## config.mk

```make
export PLATFORM = ihp-sg13g2
export DESIGN_NAME = al_accel_acc_ctrl
export DESIGN_NICKNAME = d
export VERILOG_FILES = /design/src/rtl/al_accel_pkg.sv /design/src/rtl/al_accel_tile_counter.sv /design/src/rtl/al_accel_acc_ctrl.sv
export SDC_FILE = /design/constraint.sdc
export NUM_CORES = 1
export LEC_CHECK = 0
export BUFFER_PORTS_ARGS = -buffer_cell sg13g2_buf_4
export CORE_MARGIN = 25
export CORE_UTILIZATION = 52
export DETAILED_ROUTE_END_ITERATION = 10
export GPL_ROUTABILITY_DRIVEN = 0
export GPL_TIMING_DRIVEN = 0
export PLACE_DENSITY = 0.74
export SLEW_MARGIN = 20
export SYNTH_ARGS = -nofsm -noshare
export SYNTH_HDL_FRONTEND = slang
export SYNTH_SLANG_ARGS = --single-unit
```

## constraint.sdc

```tcl
create_clock -name clk -period 1.85 [get_ports clk]
set_clock_uncertainty 0.1 [all_clocks]
set_input_delay 0.0925 -clock clk [delete_from_list [all_inputs] [get_ports clk]]
set_output_delay 0.0925 -clock clk [all_outputs]
set_load 0.05 [all_outputs]
```

## src/rtl/al_accel_pkg.sv

```systemverilog
// Shared definitions for the CNN accelerator accumulator-matrix control path:
// FSM state encoding, default counter width and performance counter width.
package al_accel_pkg;

   localparam int CNT_W_DEF = 16;
   localparam int PERF_W    = 32;

   localparam logic [2:0] IDLE = 3'd0;
   localparam logic [2:0] LOAD = 3'd1;
   localparam logic [2:0] BIAS = 3'd2;
   localparam logic [2:0] WAIT = 3'd3;
   localparam logic [2:0] ACC  = 3'd4;
   localparam logic [2:0] OUT  = 3'd5;
   localparam logic [2:0] DONE = 3'd6;

endpackage

```

## src/rtl/al_accel_tile_counter.sv

```systemverilog
// Loadable, enabled up-counter with a terminal flag (count == limit-1).
// Used for both the input-tile and the output-group index.
module al_accel_tile_counter
   import al_accel_pkg::*;
#(
   parameter int W = CNT_W_DEF
) (
   input  logic         clk,
   input  logic         resetn,
   input  logic         load,
   input  logic [W-1:0] load_val,
   input  logic         inc,
   input  logic [W-1:0] limit,
   output logic [W-1:0] count,
   output logic         last
);

   // load has priority over increment; caller guarantees no wrap
   always_ff @(posedge clk or negedge resetn) begin
      if (!resetn)   count <= '0;
      else if (load) count <= load_val;
      else if (inc)  count <= count + W'(1);
   end

   assign last = (count == limit - W'(1));

endmodule

```

## src/rtl/al_accel_acc_ctrl.sv

```systemverilog
// Accumulator-matrix sequencer: per output group it strobes bias load and
// bias write, accumulates one handshaked tile per input-channel tile, then
// presents the group result downstream. enb low freezes everything.
// Optional macro AL_ACCEL_ACC_CTRL_PERF_EN adds busy/stall cycle counters.
module al_accel_acc_ctrl
   import al_accel_pkg::*;
#(
   parameter int CNT_W = CNT_W_DEF
) (
   input  logic             clk,
   input  logic             resetn,
   input  logic             enb,
   input  logic             start,
   input  logic [CNT_W-1:0] cfg_in_tiles,
   input  logic [CNT_W-1:0] cfg_out_groups,
   input  logic             di_valid,
   output logic             di_ready,
   output logic             acc_matrix_bps_load,
   output logic             acc_matrix_bps_write,
   output logic             acc_matrix_inter_sum_write,
   output logic             out_valid,
   input  logic             out_ready,
   output logic             busy,
   output logic             done,
   output logic [CNT_W-1:0] tile_idx,
   output logic [CNT_W-1:0] group_idx
`ifdef AL_ACCEL_ACC_CTRL_PERF_EN
   ,
   output logic [PERF_W-1:0] perf_cycles,
   output logic [PERF_W-1:0] perf_stalls
`endif
);

   logic [2:0]       state_q, state_d;
   logic [CNT_W-1:0] in_tiles_q, groups_q;
   logic             tile_last, grp_last;
   logic             start_acc, cfg_zero, out_hs, next_grp;

   // handshakes only complete while enabled; state is frozen otherwise
   assign start_acc = enb && (state_q == IDLE) && start;
   assign cfg_zero  = (cfg_in_tiles == '0) || (cfg_out_groups == '0);
   assign out_hs    = enb && (state_q == OUT) && out_ready;
   assign next_grp  = out_hs && !grp_last;

   // job configuration is captured once so later cfg changes are ignored
   always_ff @(posedge clk or negedge resetn) begin
      if (!resetn) begin
         in_tiles_q <= '0;
         groups_q   <= '0;
      end else if (start_acc) begin
         in_tiles_q <= cfg_in_tiles;
         groups_q   <= cfg_out_groups;
      end
   end

   al_accel_tile_counter #(.W(CNT_W)) u_tile_cnt (
      .clk      (clk),
      .resetn   (resetn),
      .load     (start_acc || next_grp),
      .load_val ('0),
      .inc      (enb && (state_q == ACC) && !tile_last),
      .limit    (in_tiles_q),
      .count    (tile_idx),
      .last     (tile_last)
   );

   al_accel_tile_counter #(.W(CNT_W)) u_grp_cnt (
      .clk      (clk),
      .resetn   (resetn),
      .load     (start_acc),
      .load_val ('0),
      .inc      (next_grp),
      .limit    (groups_q),
      .count    (group_idx),
      .last     (grp_last)
   );

   // state register
   always_ff @(posedge clk or negedge resetn) begin
      if (!resetn) state_q <= IDLE;
      else         state_q <= state_d;
   end

   // next-state: only advances while enabled
   always_comb begin
      state_d = state_q;
      if (enb) begin
         case (state_q)
            IDLE: if (start) state_d = cfg_zero ? DONE : LOAD;
            LOAD: state_d = BIAS;
            BIAS: state_d = WAIT;
            WAIT: if (di_valid) state_d = ACC;
            ACC:  state_d = tile_last ? OUT : WAIT;
            OUT:  if (out_ready) state_d = grp_last ? DONE : LOAD;
            DONE: state_d = IDLE;
            default: state_d = IDLE;
         endcase
      end
   end

   // Moore outputs; strobes gated by enb, out_valid/busy hold through stalls
   always_comb begin
      acc_matrix_bps_load        = enb && (state_q == LOAD);
      acc_matrix_bps_write       = enb && (state_q == BIAS);
      acc_matrix_inter_sum_write = enb && (state_q == ACC);
      di_ready                   = enb && (state_q == WAIT);
      done                       = enb && (state_q == DONE);
      out_valid                  = (state_q == OUT);
      busy                       = (state_q != IDLE);
   end

`ifdef AL_ACCEL_ACC_CTRL_PERF_EN
   logic [PERF_W-1:0] cyc_q, stl_q;
   logic              stall;

   assign stall = ((state_q == WAIT) && !di_valid) || ((state_q == OUT) && !out_ready);

   // saturating busy/stall counters, cleared when a job is accepted
   always_ff @(posedge clk or negedge resetn) begin
      if (!resetn) begin
         cyc_q <= '0;
         stl_q <= '0;
      end else if (start_acc) begin
         cyc_q <= '0;
         stl_q <= '0;
      end else begin
         if (busy && (cyc_q != '1))  cyc_q <= cyc_q + PERF_W'(1);
         if (stall && (stl_q != '1)) stl_q <= stl_q + PERF_W'(1);
      end
   end

   assign perf_cycles = cyc_q;
   assign perf_stalls = stl_q;
`endif

endmodule

```

## ihp-sg13g2_excerpts/config.mk

```make
# Some lines of ihp-sg13g2/config.mk
# A value set with ?= is a default, which the design's own settings replace.
export DONT_USE_CELLS += \
sg13g2_lgcp_1 \
sg13g2_sighold \
sg13g2_slgcp_1 \
sg13g2_dfrbp_2
export CORE_MARGIN ?= 17.5
export PLACE_DENSITY ?= 0.65
export MIN_ROUTING_LAYER    ?= Metal2
export MAX_ROUTING_LAYER    ?= Metal5
```

## ihp-sg13g2_excerpts/tech.lef

```lef
# Some lines of ihp-sg13g2/lef/sg13g2_tech.lef
LAYER Metal2
  TYPE ROUTING ;
  DIRECTION VERTICAL ;
  PITCH 0.48 ;
  WIDTH 0.20 ;
END Metal2
LAYER Metal3
  TYPE ROUTING ;
  DIRECTION HORIZONTAL ;
  PITCH 0.42 ;
  WIDTH 0.20 ;
END Metal3
LAYER Metal4
  TYPE ROUTING ;
  DIRECTION VERTICAL ;
  PITCH 0.48 ;
  WIDTH 0.20 ;
END Metal4
LAYER Metal5
  TYPE ROUTING ;
  DIRECTION HORIZONTAL ;
  PITCH 0.42 ;
  WIDTH 0.20 ;
END Metal5
# Some lines of ihp-sg13g2/lef/sg13g2_stdcell.lef
SITE CoreSite
  CLASS CORE ;
  SIZE 0.48 BY 3.78 ;
END CoreSite
```

## ihp-sg13g2_excerpts/setRC.tcl

```tcl
# Some lines of ihp-sg13g2/setRC.tcl
# kohm/um and pF/um, for estimates until the routed wires are extracted.
set_layer_rc -layer Metal2 -resistance 2.53519E-03 -capacitance 1.69121E-04
set_layer_rc -layer Metal3 -resistance 1.54329E-03 -capacitance 1.82832E-04
set_layer_rc -layer Metal4 -resistance 6.31424E-04 -capacitance 1.66454E-04
set_layer_rc -layer Metal5 -resistance 6.84051E-04 -capacitance 8.57431E-05
set_wire_rc -signal -resistance 2.07259E-03 -capacitance 1.73072E-04
set_wire_rc -clock -resistance 2.48603E-03 -capacitance 1.44812E-04
```

## ihp-sg13g2_excerpts/cells.lib

```liberty
/* Parts of the Liberty data used for synthesis and timing (excerpt, values as in the source). It
   holds, for a selection of cell families, the type with the most total area after synthesis (run
   1). It also covers part of the worst setup path after layout (run 1). Delay tables are given for
   some arcs of that path, cut to the rows and columns near its slews and loads. Where several
   tables fit an arc's edges, the slowest sets its delay; tables that set no delay on this path are
   left out. Everything else is left out. */
/* ihp-sg13g2/lib/sg13g2_stdcell_typ_1p20V_25C.lib */
library (sg13g2_stdcell_typ_1p20V_25C) {
  delay_model : table_lookup;
  capacitive_load_unit (1,pf);
  leakage_power_unit : "1pW";
  time_unit : "1ns";
  voltage_unit : "1V";
  nom_temperature : 25;
  nom_voltage : 1.2;
  operating_conditions (sg13g2_stdcell_typ_1p20V_25C) {
    process : 1;
    temperature : 25;
    voltage : 1.2;
  }
  lu_table_template (TIMING_DELAY_7x7ds1) {
    variable_1 : input_net_transition;
    variable_2 : total_output_net_capacitance;
  }
  cell (sg13g2_a21oi_2) {
    area : 14.5152;
    pin (Y) {
      direction : "output";
      function : "!((A1*A2)+B1)";
      max_capacitance : 0.6;
      timing () {
        related_pin : "A2";
        timing_sense : negative_unate;
        timing_type : combinational;
        cell_fall (TIMING_DELAY_7x7ds1) {
          index_1 ("0.0186, 0.0966");
          index_2 ("0.001, 0.0468");
          values ( \
            "0.0407251, 0.137925", \
            "0.0687005, 0.175312" \
          );
        }
      }
    }
    pin (A1) {
      direction : "input";
      capacitance : 0.00581304;
      rise_capacitance : 0.00575811;
      fall_capacitance : 0.00586796;
    }
    pin (A2) {
      direction : "input";
      capacitance : 0.00608028;
      rise_capacitance : 0.00617136;
      fall_capacitance : 0.0059892;
    }
    pin (B1) {
      direction : "input";
      capacitance : 0.00564011;
      rise_capacitance : 0.00578165;
      fall_capacitance : 0.00549856;
    }
  }
  cell (sg13g2_buf_8) {
    area : 23.5872;
    pin (X) {
      direction : "output";
      function : "A";
      max_capacitance : 2.4;
      timing () {
        related_pin : "A";
        timing_sense : positive_unate;
        timing_type : combinational;
        cell_fall (TIMING_DELAY_7x7ds1) {
          index_1 ("0.0186, 0.0966, 0.174");
          index_2 ("0.001, 0.1872");
          values ( \
            "0.0630408, 0.128584", \
            "0.100198, 0.166951", \
            "0.124937, 0.193854" \
          );
        }
      }
    }
    pin (A) {
      direction : "input";
      capacitance : 0.00856578;
      rise_capacitance : 0.00870885;
      fall_capacitance : 0.00842272;
    }
  }
  cell (sg13g2_dfrbpq_1) {
    area : 48.9888;
    cell_leakage_power : 510.516;
    pin (Q) {
      direction : "output";
      function : "IQ";
      max_capacitance : 0.3;
    }
    pin (CLK) {
      direction : "input";
      capacitance : 0.00276968;
      rise_capacitance : 0.00296935;
      fall_capacitance : 0.00253673;
    }
    pin (D) {
      direction : "input";
      capacitance : 0.00141962;
      rise_capacitance : 0.00140953;
      fall_capacitance : 0.00142972;
    }
    pin (RESET_B) {
      direction : "input";
      capacitance : 0.00508666;
      rise_capacitance : 0.00509659;
      fall_capacitance : 0.00507838;
    }
    ff (IQ,IQN) {
      clear : "RESET_B'";
      clocked_on : "CLK";
      next_state : "D";
    }
  }
  cell (sg13g2_dfrbpq_2) {
    area : 50.8032;
    pin (Q) {
      direction : "output";
      function : "IQ";
      max_capacitance : 0.6;
      timing () {
        related_pin : "CLK";
        timing_sense : non_unate;
        timing_type : rising_edge;
        cell_fall (TIMING_DELAY_7x7ds1) {
          index_1 ("0.0186, 0.0966");
          index_2 ("0.001, 0.0468");
          values ( \
            "0.166796, 0.229169", \
            "0.204373, 0.266674" \
          );
        }
      }
    }
    pin (CLK) {
      direction : "input";
      capacitance : 0.00277906;
      rise_capacitance : 0.00297907;
      fall_capacitance : 0.00254571;
    }
    pin (D) {
      direction : "input";
      capacitance : 0.00142328;
      rise_capacitance : 0.00141333;
      fall_capacitance : 0.00143324;
    }
    pin (RESET_B) {
      direction : "input";
      capacitance : 0.00513072;
      rise_capacitance : 0.00514108;
      fall_capacitance : 0.00512209;
    }
    ff (IQ,IQN) {
      clear : "RESET_B'";
      clocked_on : "CLK";
      next_state : "D";
    }
  }
  cell (sg13g2_mux2_1) {
    area : 18.144;
    cell_leakage_power : 246.339;
    pin (X) {
      direction : "output";
      function : "(!S*A0)+(S*A1)";
      max_capacitance : 0.3;
    }
    pin (A0) {
      direction : "input";
      capacitance : 0.00278055;
      rise_capacitance : 0.00282301;
      fall_capacitance : 0.00273808;
    }
    pin (A1) {
      direction : "input";
      capacitance : 0.00288461;
      rise_capacitance : 0.0029269;
      fall_capacitance : 0.00284232;
    }
    pin (S) {
      direction : "input";
      capacitance : 0.00505031;
      rise_capacitance : 0.00509659;
      fall_capacitance : 0.00500403;
    }
  }
  cell (sg13g2_nor2_1) {
    area : 7.2576;
    pin (Y) {
      direction : "output";
      function : "!(A+B)";
      max_capacitance : 0.3;
      timing () {
        related_pin : "B";
        timing_sense : negative_unate;
        timing_type : combinational;
        cell_rise (TIMING_DELAY_7x7ds1) {
          index_1 ("0.0186, 0.0966");
          index_2 ("0.001, 0.0234");
          values ( \
            "0.0354437, 0.167884", \
            "0.0583183, 0.203188" \
          );
        }
      }
    }
    pin (A) {
      direction : "input";
      capacitance : 0.00304068;
      rise_capacitance : 0.00301218;
      fall_capacitance : 0.00306918;
    }
    pin (B) {
      direction : "input";
      capacitance : 0.00291906;
      rise_capacitance : 0.00299277;
      fall_capacitance : 0.00284534;
    }
  }
  cell (sg13g2_nor4_1) {
    area : 10.8864;
    cell_leakage_power : 99.7618;
    pin (Y) {
      direction : "output";
      function : "!(A+B+C+D)";
      max_capacitance : 0.3;
    }
    pin (A) {
      direction : "input";
      capacitance : 0.00298675;
      rise_capacitance : 0.0029524;
      fall_capacitance : 0.00302109;
    }
    pin (B) {
      direction : "input";
      capacitance : 0.003003;
      rise_capacitance : 0.00299387;
      fall_capacitance : 0.00301212;
    }
    pin (C) {
      direction : "input";
      capacitance : 0.00297233;
      rise_capacitance : 0.00298617;
      fall_capacitance : 0.00295848;
    }
    pin (D) {
      direction : "input";
      capacitance : 0.00283259;
      rise_capacitance : 0.00292446;
      fall_capacitance : 0.00274073;
    }
  }
  cell (sg13g2_or4_1) {
    area : 14.5152;
    pin (X) {
      direction : "output";
      function : "(A+B+C+D)";
      max_capacitance : 0.3;
      timing () {
        related_pin : "B";
        timing_sense : positive_unate;
        timing_type : combinational;
        cell_fall (TIMING_DELAY_7x7ds1) {
          index_1 ("0.0186, 0.0966");
          index_2 ("0.001, 0.0234");
          values ( \
            "0.181325, 0.268258", \
            "0.207851, 0.294941" \
          );
        }
      }
    }
    pin (A) {
      direction : "input";
      capacitance : 0.00258785;
      rise_capacitance : 0.00260102;
      fall_capacitance : 0.00257468;
    }
    pin (B) {
      direction : "input";
      capacitance : 0.00249715;
      rise_capacitance : 0.00253225;
      fall_capacitance : 0.00246206;
    }
    pin (C) {
      direction : "input";
      capacitance : 0.00246439;
      rise_capacitance : 0.00251537;
      fall_capacitance : 0.00241342;
    }
    pin (D) {
      direction : "input";
      capacitance : 0.00238229;
      rise_capacitance : 0.00248657;
      fall_capacitance : 0.00227801;
    }
  }
  cell (sg13g2_xnor2_1) {
    area : 14.5152;
    cell_leakage_power : 194.767;
    pin (Y) {
      direction : "output";
      function : "!(A^B)";
      max_capacitance : 0.3;
      timing () {
        related_pin : "B";
        timing_sense : positive_unate;
        timing_type : combinational;
        when : "A";
        cell_fall (TIMING_DELAY_7x7ds1) {
          index_1 ("0.0186, 0.0966, 0.174");
          index_2 ("0.001, 0.0234");
          values ( \
            "0.0719399, 0.16319", \
            "0.103958, 0.197621", \
            "0.124748, 0.219568" \
          );
        }
      }
    }
    pin (A) {
      direction : "input";
      capacitance : 0.00562179;
      rise_capacitance : 0.00565498;
      fall_capacitance : 0.0055886;
    }
    pin (B) {
      direction : "input";
      capacitance : 0.00508831;
      rise_capacitance : 0.00510961;
      fall_capacitance : 0.00506701;
    }
  }
}
```

# Word-level counts from Yosys, hierarchy flattened
# Index checks and enable logic that the tools add are counted.
[word_totals]
register_bits = 67
latchBits = 0
ram_bits = 0
rom_bits = 0
input_bits = 38
out_inout_bits = 39
n_memories = 0
[classes]
add_sub_neg = 4
n_mul = 0
div = 0
magnitude_cmp = 0
eq_ne = 11
n_shift = 0
mux = 11
bitwise_logic = 0
n_reduce_logical = 22
[op_table]
columns = ["operator", "n"]
rows = [
  ["$mux W16", 4],
  ["$add A16 B1 Y16 const B", 2],
  ["$eq A16 B16 Y1", 2],
  ["$logic_not A16 Y1", 2],
  ["$sub A16 B1 Y16 const B", 2],
  ["$mux W3", 6],
  ["$pmux W3 S6", 1],
  ["$logic_and A1 B1 Y1", 11],
  ["$eq A3 B3 Y1 const B", 3],
  ["$eq A3 B2 Y1 const B", 2],
  ["$ne A2 B2 Y1 const B", 2],
  ["$reduce_and A4 Y1", 1],
  ["$reduce_bool A2 Y1", 2],
  ["$eq A3 B1 Y1 const B", 1],
  ["$logic_not A3 Y1", 1],
  ["$reduce_bool A3 Y1", 1],
  ["$logic_not A1 Y1", 2],
  ["$logic_or A1 B1 Y1", 2],
  ["$ne A2 B1 Y1 const B", 1],
]

# Longest topological paths before layout
# Gate-level depths: netlist (run 1).
[logic_depth]
ltp_word = 6
mapped_depth = 12
mapped_depth_nobuf = 8

# Cells and area by module
# Synthesis (run 1) repeated with hierarchy kept, for this count alone.
[hier_totals]
cells_unflattened = 469
hier_area_um2 = 7799.9
[by_module_without_submodules]
columns = ["mod", "instances", "cells_each", "area_per_inst_um2"]
rows = [
  ["al_accel_tile_counter", 2, 169, 2365.9],
  ["al_accel_acc_ctrl", 1, 131, 3068.0],
]

# Least setup slack after synthesis (run 1)
# OpenSTA, ideal clock, no wires.
[synth_path]
kind = "reg-to-reg"
from = "register state_q[0]"
to = "register u_tile_cnt.count[13]"
setup_time_ns = 0.120
arrival_ns = 1.849
required_ns = 1.630
slack_ns = -0.219
stages_incl_launch_ff = 11
synth_period_minus_slack_ns = 2.069
path_cell_list = "dfrbpq_1 buf_1 nand2b_1 nor3_1 and2_1 and2_1 nand3_1 buf_1 nor4_1 xnor2_1 nor2_2"
[synth_lines]
columns = ["item", "line_no", "text"]
rows = [
  ["start, declared", "al_accel_acc_ctrl.sv:34", "logic [2:0] state_q, state_d;"],
  ["start signal, assigned", "al_accel_acc_ctrl.sv:81", "else state_q <= state_d;"],
  ["$eq A3 B3 Y1", "n/a", ""],
  ["$logic_and A1 B1 Y1", "n/a", ""],
  ["net acc_matrix_inter_sum_write", "al_accel_acc_ctrl.sv:20", "output logic acc_matrix_inter_sum_write,"],
  ["$logic_and A1 B1 Y1", "al_accel_acc_ctrl.sv:61", ".inc (enb && (state_q == ACC) && !tile_last),"],
  ["$reduce_bool A2 Y1 (no line)", "n/a", ""],
  ["end signal, assigned", "al_accel_tile_counter.sv:21", "else if (load) count <= load_val;"],
  ["end signal, assigned", "al_accel_tile_counter.sv:22", "else if (inc) count <= count + W'(1);"],
  ["end, declared", "al_accel_tile_counter.sv:14", "output logic [W-1:0] count,"],
]
# The timed path passes the listed nets, and every way through them passes these cells.
# A chain may end at the register's enable or synchronous reset.

# Final worst setup path (run 1)
[layout_path]
from = "register groups_q[0]"
to = "register u_grp_cnt.count[0]"
[layout_via]
elab_chain_len = 5
[layout_lines]
columns = ["item", "line_no", "text"]
rows = [
  ["start, declared", "al_accel_acc_ctrl.sv:35", "logic [CNT_W-1:0] in_tiles_q, groups_q;"],
  ["start signal, assigned", "al_accel_acc_ctrl.sv:52", "groups_q <= cfg_out_groups;"],
  ["$sub A16 B1 Y16", "al_accel_tile_counter.sv:25", "assign last = (count == limit - W'(1));"],
  ["$eq A16 B16 Y1", "al_accel_tile_counter.sv:25", ""],
  ["$logic_not A1 Y1", "al_accel_acc_ctrl.sv:43", "assign next_grp = out_hs && !grp_last;"],
  ["$logic_and A1 B1 Y1", "al_accel_acc_ctrl.sv:43", ""],
  ["$reduce_bool A2 Y1 (no line)", "n/a", ""],
  ["end signal, assigned", "al_accel_tile_counter.sv:21", ""],
  ["end signal, assigned", "al_accel_tile_counter.sv:22", ""],
  ["end, declared", "al_accel_tile_counter.sv:14", ""],
]
# No other way between the ends.

# Cells and area after synthesis (run 1), for the excerpt's cell types
[synth_cells_by_type]
columns = ["cell", "n", "area_um2"]
rows = [
  ["dfrbpq_1", 67, 3282.2],
  ["mux2_1", 44, 798.3],
  ["xnor2_1", 33, 479.0],
  ["nor4_1", 24, 261.3],
  ["nor2_1", 32, 232.2],
  ["or4_1", 9, 130.6],
  ["buf_8", 5, 117.9],
  ["a21oi_2", 1, 14.5],
  ["other types (26)", 268, 2588.9],
  ["all cells", 483, 7905.1],
]

# Worst setup path after layout (run 1), arc by arc
# Extracted parasitics: loads include the wires, and delays are computed at the effective capacitance, not at the whole load.
[layout_launch]
kind = "reg-to-reg"
launch_clk_at_ns = 0.3308
[layout_path_arcs]
columns = ["cell", "pins", "edge_in_out", "wire_delay_in_ns", "input_transition_ns", "fanout", "load_pF", "cell_delay_ns"]
rows = [
  ["dfrbpq_2", "CLK->Q", "rise->fall", 0.0000, 0.0335, 3, 0.0122, 0.1892],
  ["or4_1", "A->X", "fall->fall", 0.0001, 0.0320, 1, 0.0091, 0.2222],
  ["buf_8", "A->X", "fall->fall", 0.0000, 0.0596, 6, 0.0357, 0.0946],
  ["or4_1", "B->X", "fall->fall", 0.0008, 0.0293, 2, 0.0129, 0.2312],
  ["mux2_1", "S->X", "fall->rise", 0.0001, 0.0732, 1, 0.0041, 0.1486],
  ["a22oi_1", "A2->Y", "rise->fall", 0.0000, 0.0357, 2, 0.0100, 0.0935],
  ["nor4_2", "B->Y", "fall->rise", 0.0001, 0.0956, 2, 0.0180, 0.2339],
  ["buf_2", "A->X", "rise->rise", 0.0004, 0.2044, 2, 0.0121, 0.1424],
  ["a21oi_2", "A2->Y", "rise->fall", 0.0001, 0.0426, 2, 0.0342, 0.1210],
  ["buf_8", "A->X", "fall->fall", 0.0015, 0.1152, 2, 0.0284, 0.1159],
  ["buf_16", "A->X", "fall->fall", 0.0003, 0.0290, 8, 0.0512, 0.0766],
  ["xnor2_1", "B->Y", "fall->fall", 0.0006, 0.0253, 1, 0.0034, 0.0844],
  ["nor2_1", "B->Y", "fall->rise", 0.0000, 0.0452, 1, 0.0025, 0.0526],
]
[layout_capture]
arrival_ns = 2.1412
required_ns = 1.9618
slack_ns = -0.1795

==> out/results.ini, run 1 <==
[run_status]
status=finished with violations
violations=max-fanout violations, negative setup slack

[timing]
fin_crit_ns=2.029
fin_ws_ns=-0.1795
drv_slew=0
max_slew.worst_pin.slew_ns=0.3532
max_clock_freq_mhz=492.7
hold_viol_final=0
tns_ns=-3.796
drv_fanout=1
grt_setup_unrepaired=true
finalSetupViolCount=35
relSlewSlack_pct=85.91
period_share_pct=109.7

[power_and_ir_drop]
power_leakage_nw=337.6
irDropWorstVdd_mv=9.387
power.total_mw=5.915
power.density_nw_per_um2=540.2

[clock_tree]
tritoncts=built
htree_levels=4
cts_sinks=67
cts_buffer_depth=2
cts.clk_slew.worst_paths_ns=0.03
root_buffer=buf_4
cts_buffers=17
clk_latency_ns=0.33

[die]
dieArea_um2=30030
rows=32
fp.coreArea_um2=14810
pin_count=77
die-width_um=173.3
taps=0
die_y_um=173.3
start_util_pct=53.39

[finish]
fin_nets=706
num_antenna_cells=0
areaGrowthSynthToFinish_pct=38.49
multiInputGateArea_um2=4333
nFillCells=635
regArea_um2=3302
finalInstanceArea_um2=10950
drive_above_1_share_pct=26.14

[worst_setup_path]
ff2ff_setup_slack_ns=-0.18
critPathKind=reg2reg
arrival_ns=2.14
critPathCaptureType=flop
cp_max_fo=8
required_ns=1.96
start_kind=flop

[yosys]
syn_area_per_cell_um2=16.37
synth_top_area_share_pct=41.52
syn_nets=521
yosysWarnings=1
synth.area.top_cells=dfrbpq_1 42%, mux2_1 10%, xnor2_1 6.1%
ys_types=34
yosysTopAreaCell=dfrbpq_1
synth.cell_area_um2=7905
seq_area_frac_synth_pct=41.52
syn_inst=483
ys_seq_elements=67

[routing]
viasPerCell=6.147
dr.pass1.iters=4
wirelength_um=18720
drt_iter0_markers=263
wl_per_cell_um=27.49
dr_total_vias=4186
post-route-drc-count=0
ant_nets=0

[placed_design]
dp_hpwl_um=13510
port_buffers=75
place_ws_ns=-0.5168
placed_area_um2=9179

[global_routing]
grt_pass1_wl_um=28260
grt_pass1_vias=3999
antenna_found_initial=0
grtUsageTotal_pct=8.106
grt_max_degree=17
grt_overflow=0

[flow_run]
maxCapViolations=0

[worst_hold_path]
min_path_type=in2async

[cells by family (layout without fill, tap and decap cells)]
logic type | Yosys count | count (layout) | share of synthesized area (%)
simple gates | 212 | 212 | 26.58
flops | 67 | 67 | 41.52
compound gates | 57 | 57 | 7.204
buf+inv | 57 | 255 | 6.151
xor+xnor | 46 | 46 | 8.446
mux | 44 | 44 | 10.10
[cells in the final DEF (no fill, tap or decap), types with 13 or more instances in the layout]
master | synthesis | layout
buf_4 | 2 | 76
buf_1 | 33 | 73
dfrbpq_1 | 67 | 56
mux2_1 | 44 | 44
xnor2_1 | 33 | 33
dlygate4sd3_1 | 0 | 32
inv_1 | 15 | 28
buf_8 | 5 | 28
nor2_1 | 32 | 25
o21ai_1 | 22 | 22
nand2_1 | 21 | 19
nand3_1 | 19 | 19
nor2_2 | 10 | 17
nor3_1 | 18 | 16
nor4_1 | 24 | 14
nor4_2 | 3 | 13
buf_2 | 2 | 13
xor2_1 | 13 | 13
and2_1 | 13 | 13
a21oi_1 | 20 | 13
[metal layers]
metal / vias up / part of all wire, % / wire length [µm] / track usage [%]
Metal1: 2134 / - / - / -
Metal5: - / 0 / 0 / 0
Metal3: 98 / 39 / 7355 / 11.30
Metal2: 1954 / 57 / 10760 / 22.16
Metal4: 0 / 3.3 / 609 / 0.2335
[metrics by stage]
step	instances	utilization (%)	hold slack, ns
finish	681	73.95	0.02447
global route	681	73.95	0.01300
CTS	669	72.57	0.02299
detailed placement	582	62.00	0.1699
global placement	558	60.82	0.1593
floorplan	483	-	0.08807
[power by group]
| group | switching (mW) | internal [mW] | total [mW] |
|---|---|---|---|
| Combinational | 0.981 | 1.01 | 1.99 |
| Clock | 0.434 | 0.684 | 1.12 |
| Sequential | 0.260 | 2.55 | 2.81 |
| Total | 1.67 | 4.24 | 5.91 |
[worst max-delay path, stage by stage, from the launching register on]
cell and delay [ns]:
dfrbpq_2 0.19, or4_1 0.22, buf_8 0.09, or4_1 0.23, mux2_1 0.15, a22oi_1 0.09, nor4_2 0.23, buf_2 0.14
a21oi_2 0.12, buf_8 0.12, buf_16 0.08, xnor2_1 0.08, nor2_1 0.05
[flip-flops by register name (all words and copies together) (netlist names)]
register / cells
groups_q: 16
u_tile_cnt.count: 16
state_q: 3
u_grp_cnt.count: 16
in_tiles_q: 16
[repair_timing]
item / in CTS / in global routing
setup endpoints to repair: 35 / 39
endpoints found under the hold margin: 32 / 0
gates cloned: 0 / 0
pin swaps: 42 / 24
hold buffers: 32 / 0
setup buffers: 28 / 19
resized for setup: 58 / 24
[synthesized netlist by cell type]
cell type  count
nor2_2        10
and2_1        13
nand2b_1       9
buf_2          2
a21o_1         4
nand2_1       21
xnor2_1       33
a21oi_2        1
a221oi_1       3
nand3_1       19
and4_1         4
inv_1         15
buf_1         33
or2_1          5
mux2_1        44
o21ai_1       22
a21o_2         1
dfrbpq_1      67
nor2b_1       12
nor2_1        32
buf_8          5
nand3b_1      10
nor4_1        24
a21oi_1       20
nand2_2        1
nor3_1        18
nand4_1        8
or3_1         10
buf_4          2
nor4_2         3
and3_1         4
or4_1          9
a22oi_1        6
xor2_1        13
[worst paths after layout]
path / start / end / depth (start not counted)
max in group asynchronous: resetn / u_tile_cnt.count[10]$_DFFE_PN0P_ / 4
setup reg to reg: groups_q[0]$_DFFE_PN0P_ / u_grp_cnt.count[0]$_DFFE_PN0P_ / 12
hold / removal: resetn / u_grp_cnt.count[15]$_DFFE_PN0P_ / 2
min in group clk: out_ready / u_grp_cnt.count[10]$_DFFE_PN0P_ / 5
setup / recovery: groups_q[0]$_DFFE_PN0P_ / u_grp_cnt.count[0]$_DFFE_PN0P_ / 12
hold reg to reg: groups_q[15]$_DFFE_PN0P_ / groups_q[15]$_DFFE_PN0P_ / 1
[layout make-up]
type,count,share of cell area [%]
inverters,15,0.7458
clock buffers,19,3.712
plain buffers,34,3.232
multi-input cells,359,39.58
clock inverters,13,0.6463
flip-flops and latches,67,30.16
repair buffers,174,21.93
(Power assumes the default switching activity.)
==> inputs of run 2 (changes only) <==
--- a/config.mk
+++ b/config.mk
@@ -15,4 +15,5 @@
 export SLEW_MARGIN = 20
 export SYNTH_ARGS = -nofsm -noshare
 export SYNTH_HDL_FRONTEND = slang
+export SYNTH_HIERARCHICAL = 1
 export SYNTH_SLANG_ARGS = --single-unit
==> run 2 against run 1 <==
Effect of this change:
- the flow still finishes with violations (max-fanout violations, negative setup slack)
- critical path depth increased by 2
- global-route usage rose by 0.55 points
- sequential share of layout area shrank 0.33 points
- core utilization grew 1.0 points
- worst hold slack gained 0.067 ns
- clock-buffer cell count is the same
==> out/results.ini, run 2 <==
[timing]
drv_fanout=1  ; unchanged
relSlewSlack_pct=86.52  ; +0.61 points
drv_slew=0  ; unchanged
period_share_pct=135.7  ; +26 points
hold_viol_final=0  ; unchanged
max_clock_freq_mhz=398.2  ; -19%
fin_ws_ns=-0.6612  ; -0.4818 ns
max_slew.worst_pin.slew_ns=0.3381  ; -0.01517 ns
fin_crit_ns=2.511  ; +0.4818 ns
grt_setup_unrepaired=true
finalSetupViolCount=35  ; unchanged

[yosys]
synth.area.top_cells=dfrbpq_1 42%, mux2_1 10%, xnor2_1 5.6%
synth_compound_area_share_pct=8.023  ; +0.82 points
syn_area_per_cell_um2=16.63  ; +1.6%
synth_simple_gate_area_share_pct=22.80  ; -3.8 points
yosysMostFrequentCell=dfrbpq_1
synth.cell_area_um2=7800  ; -1.3%
synth_comb_area_leader=simple AND/OR/NAND/NOR gates
syn_inst=469  ; -2.9%
ys_types=35  ; +2.9%
synthXorXnorAreaFrac_pct=11.17  ; +2.7 points
synth_top_area_share_pct=42.08  ; +0.56 points
seq_area_frac_synth_pct=42.08  ; +0.56 points
yosysWarnings=5  ; +4
yosysTopAreaCell=dfrbpq_1
synth-main-ff-cell=dfrbpq_1
synth_common_cells=67 x dfrbpq_1, 56 x nand2_1, 43 x mux2_1
ys_seq_elements=67  ; unchanged
synthMuxAreaShare_pct=10.26  ; +0.16 points

[clock_tree]
cts_sinks=67  ; unchanged
tritoncts=built
htree_levels=4  ; unchanged
cts_buffer_depth=2  ; unchanged
cts.clk_slew.worst_paths_ns=0.03  ; about the same
root_buffer=buf_4
cts_buffers=17  ; unchanged
clk_latency_ns=0.33  ; about the same

[worst_setup_path]
required_ns=1.97  ; about the same
critPathMostFrequentCell=nor4_2
path_cells=nor4_2 -> and4_1 -> buf_8 -> nand2_2 -> mux2_1 -> a221oi_1 -> nor4_2 -> nor4_2 -> nand4_1 -> or4_1 -> nor3_2 -> buf_1 -> xor2_1 -> mux2_1
start_kind=flop
critPathCaptureType=flop
cp_max_fo=3  ; -5
cp_slowest_stage_delay_ns=0.24  ; about the same
crit_buf_inv=2  ; -2
arrival_ns=2.63  ; +0.49 ns
critPathKind=reg2reg
critical-path-slowest-cell=or4_1
critical_path.top_delay_family=simple AND/OR/NAND/NOR gates

[global_routing]
grt_overflow=0  ; unchanged
grt_pass1_vias=4114  ; +2.9%
grt_pass1_wl_um=28500  ; +0.84%
grt_max_degree=17  ; unchanged
grtUsageTotal_pct=8.661  ; +0.55 points
antenna_found_initial=0  ; unchanged

[finish]
mostFrequentLayoutCell=buf_4
fin_nets=743  ; +5.2%
layout_common_cells=77 x buf_4, 74 x buf_1, 58 x dfrbpq_1
num_antenna_cells=0  ; unchanged
areaGrowthSynthToFinish_pct=41.78
nFillCells=594  ; -6.5%
fin_util_pct=74.99  ; +1.0 points
drive_above_1_share_pct=20.33  ; -5.8 points

[power_and_ir_drop]
power.switching_mw=2.810  ; +68%
combPwrFrac_pct=42.2  ; +8.5 points
irDropWorstVdd_mv=9.598  ; +2.2%
power.density_nw_per_um2=731.8  ; +35%
swShare_pct=34.72  ; +6.4 points
power_leakage_nw=332.2  ; -1.6%
p_seq_share_pct=44.0  ; -3.4 points
power.internal_mw=5.283  ; +25%
power_frac_clock_pct=13.8  ; -5.1 points

[routing]
post-route-drc-count=0  ; unchanged
ant_nets=0  ; unchanged
dr_wl_metal3_um=7419  ; +0.87%
dr_total_vias=4295  ; +2.6%
wl_metal4_um=1218  ; +100%
viasPerCell=5.982  ; -2.7%
wirelength_um=18980  ; +1.4%
wl_per_cell_um=26.43  ; -3.9%
dr.pass1.iters=5  ; +1
drt_iter0_markers=298  ; +13%
wl_metal2_um=10330  ; -4.0%

[die]
pin_count=77  ; unchanged
die_y_um=172.5  ; -0.48%
taps=0  ; unchanged
fp.coreArea_um2=14750  ; -0.39%
dieArea_um2=29750  ; -0.95%
rows=32  ; unchanged
die-width_um=172.5  ; -0.48%
start_util_pct=52.89  ; -0.50 points

[placed_design]
port_buffers=76  ; +1.3%
dp_hpwl_um=13870  ; +2.7%
place_ws_ns=-1.051  ; -0.5338 ns

[run_status]
violations=max-fanout violations, negative setup slack
status=finished with violations

[flow_run]
maxCapViolations=0  ; unchanged

[worst_hold_path]
min_path_type=in2reg

==> run 2: cell types whose count changed in the layout (fill, tap and decap cells not counted), sizes merged, moves of 9 or more <==
cell   delta
a21oi    -11
tielo    +32
buf      -10
nand2    +36
nor3     -10
xor2     +17
and2     -10
inv       +9
o21ai    +20
==> run 2: logic make-up (layout without fill, tap and decap cells) <==
kind of cell,count (synthesis),count (layout)
AND/OR/NAND/NOR,193,193
flip-flops,67,67
AO/OA/AOI/OAI,64,64
XOR/XNOR,60,60
multiplexers,44,44
buffers and inverters,40,258
other,1,32
==> run 2: final timing paths <==
path	from	to	slack (ns)	cells past startpoint
hold / removal	start	in_tiles_q[9]$_DFFE_PN0P_	0.09	4
setup reg to reg	groups_q[1]$_DFFE_PN0P_	u_grp_cnt/count[13]$_DFFE_PN0P_	-0.66	14
hold reg to reg	in_tiles_q[13]$_DFFE_PN0P_	in_tiles_q[13]$_DFFE_PN0P_	0.24	1
max in group asynchronous	resetn	groups_q[9]$_DFFE_PN0P_	0.73	5
min in group asynchronous	resetn	u_grp_cnt/count[15]$_DFFE_PN0P_	0.35	3
setup / recovery	groups_q[1]$_DFFE_PN0P_	u_grp_cnt/count[13]$_DFFE_PN0P_	-0.66	14
==> run 2: area by class of cell <==
cell class	instances	area [µm²]	area share [%]
Multi-Input combinational cell	361	4166	37.67
Sequential cell	67	3299	29.83
Timing Repair Buffer	187	2395	21.66
Clock buffer	19	406.4	3.675
Buffer	15	359.3	3.249
Tie cell	32	232.2	2.100
Inverter	24	130.6	1.181
Clock inverter	13	70.76	0.6399
==> run 2: tightest hold or removal path, cell delays in order <==
cell	delay [ns]
buf_4	0.06
and3_1	0.10
buf_8	0.11
mux2_1	0.10
==> run 2: per-stage QoR <==
| step | cell area [µm²] | power [mW] | hold slack (ns) | std cells | setup TNS, ns |
|---|---|---|---|---|---|
| 2_1_floorplan | 8130 | 5.671 | 0.08951 | 500 | -6.597 |
| 3_3_place_gp | 9233 | 6.511 | 0.1914 | 576 | -16.60 |
| 3_5_place_dp | 9400 | 6.676 | 0.1932 | 599 | -20.65 |
| 4_1_cts | 10970 | 8.033 | 0.07821 | 709 | -16.71 |
| 5_1_grt | 11060 | 8.516 | 0.07237 | 718 | -21.14 |
| 6_report | 11060 | 8.093 | 0.09129 | 718 | -15.91 |
==> run 2: repair_timing <==
item / in CTS / in global routing
pin swaps: 21 / 24
setup endpoints to repair: 35 / 35
gates resized for setup: 27 / 8
setup buffers: 44 / 13
hold buffers: 36 / 0
hold endpoints to repair: 36 / 0
==> run 2: power groups by stage <==
stage	clock network [mW]	logic (mW)	registers [mW]
after global routing	1.21	3.66	3.65
after detailed placement	0	3.10	3.58
after CTS	1.14	3.34	3.55
after floorplan	0	1.75	3.92
after global placement	0	2.97	3.54
final	1.12	3.41	3.56
==> run 2: per-layer routing <==
layer,GRT usage (%),share of wire [%]
Metal5,0,0.053
Metal4,0.1383,6.4
Metal3,12.23,39
Metal2,23.61,54
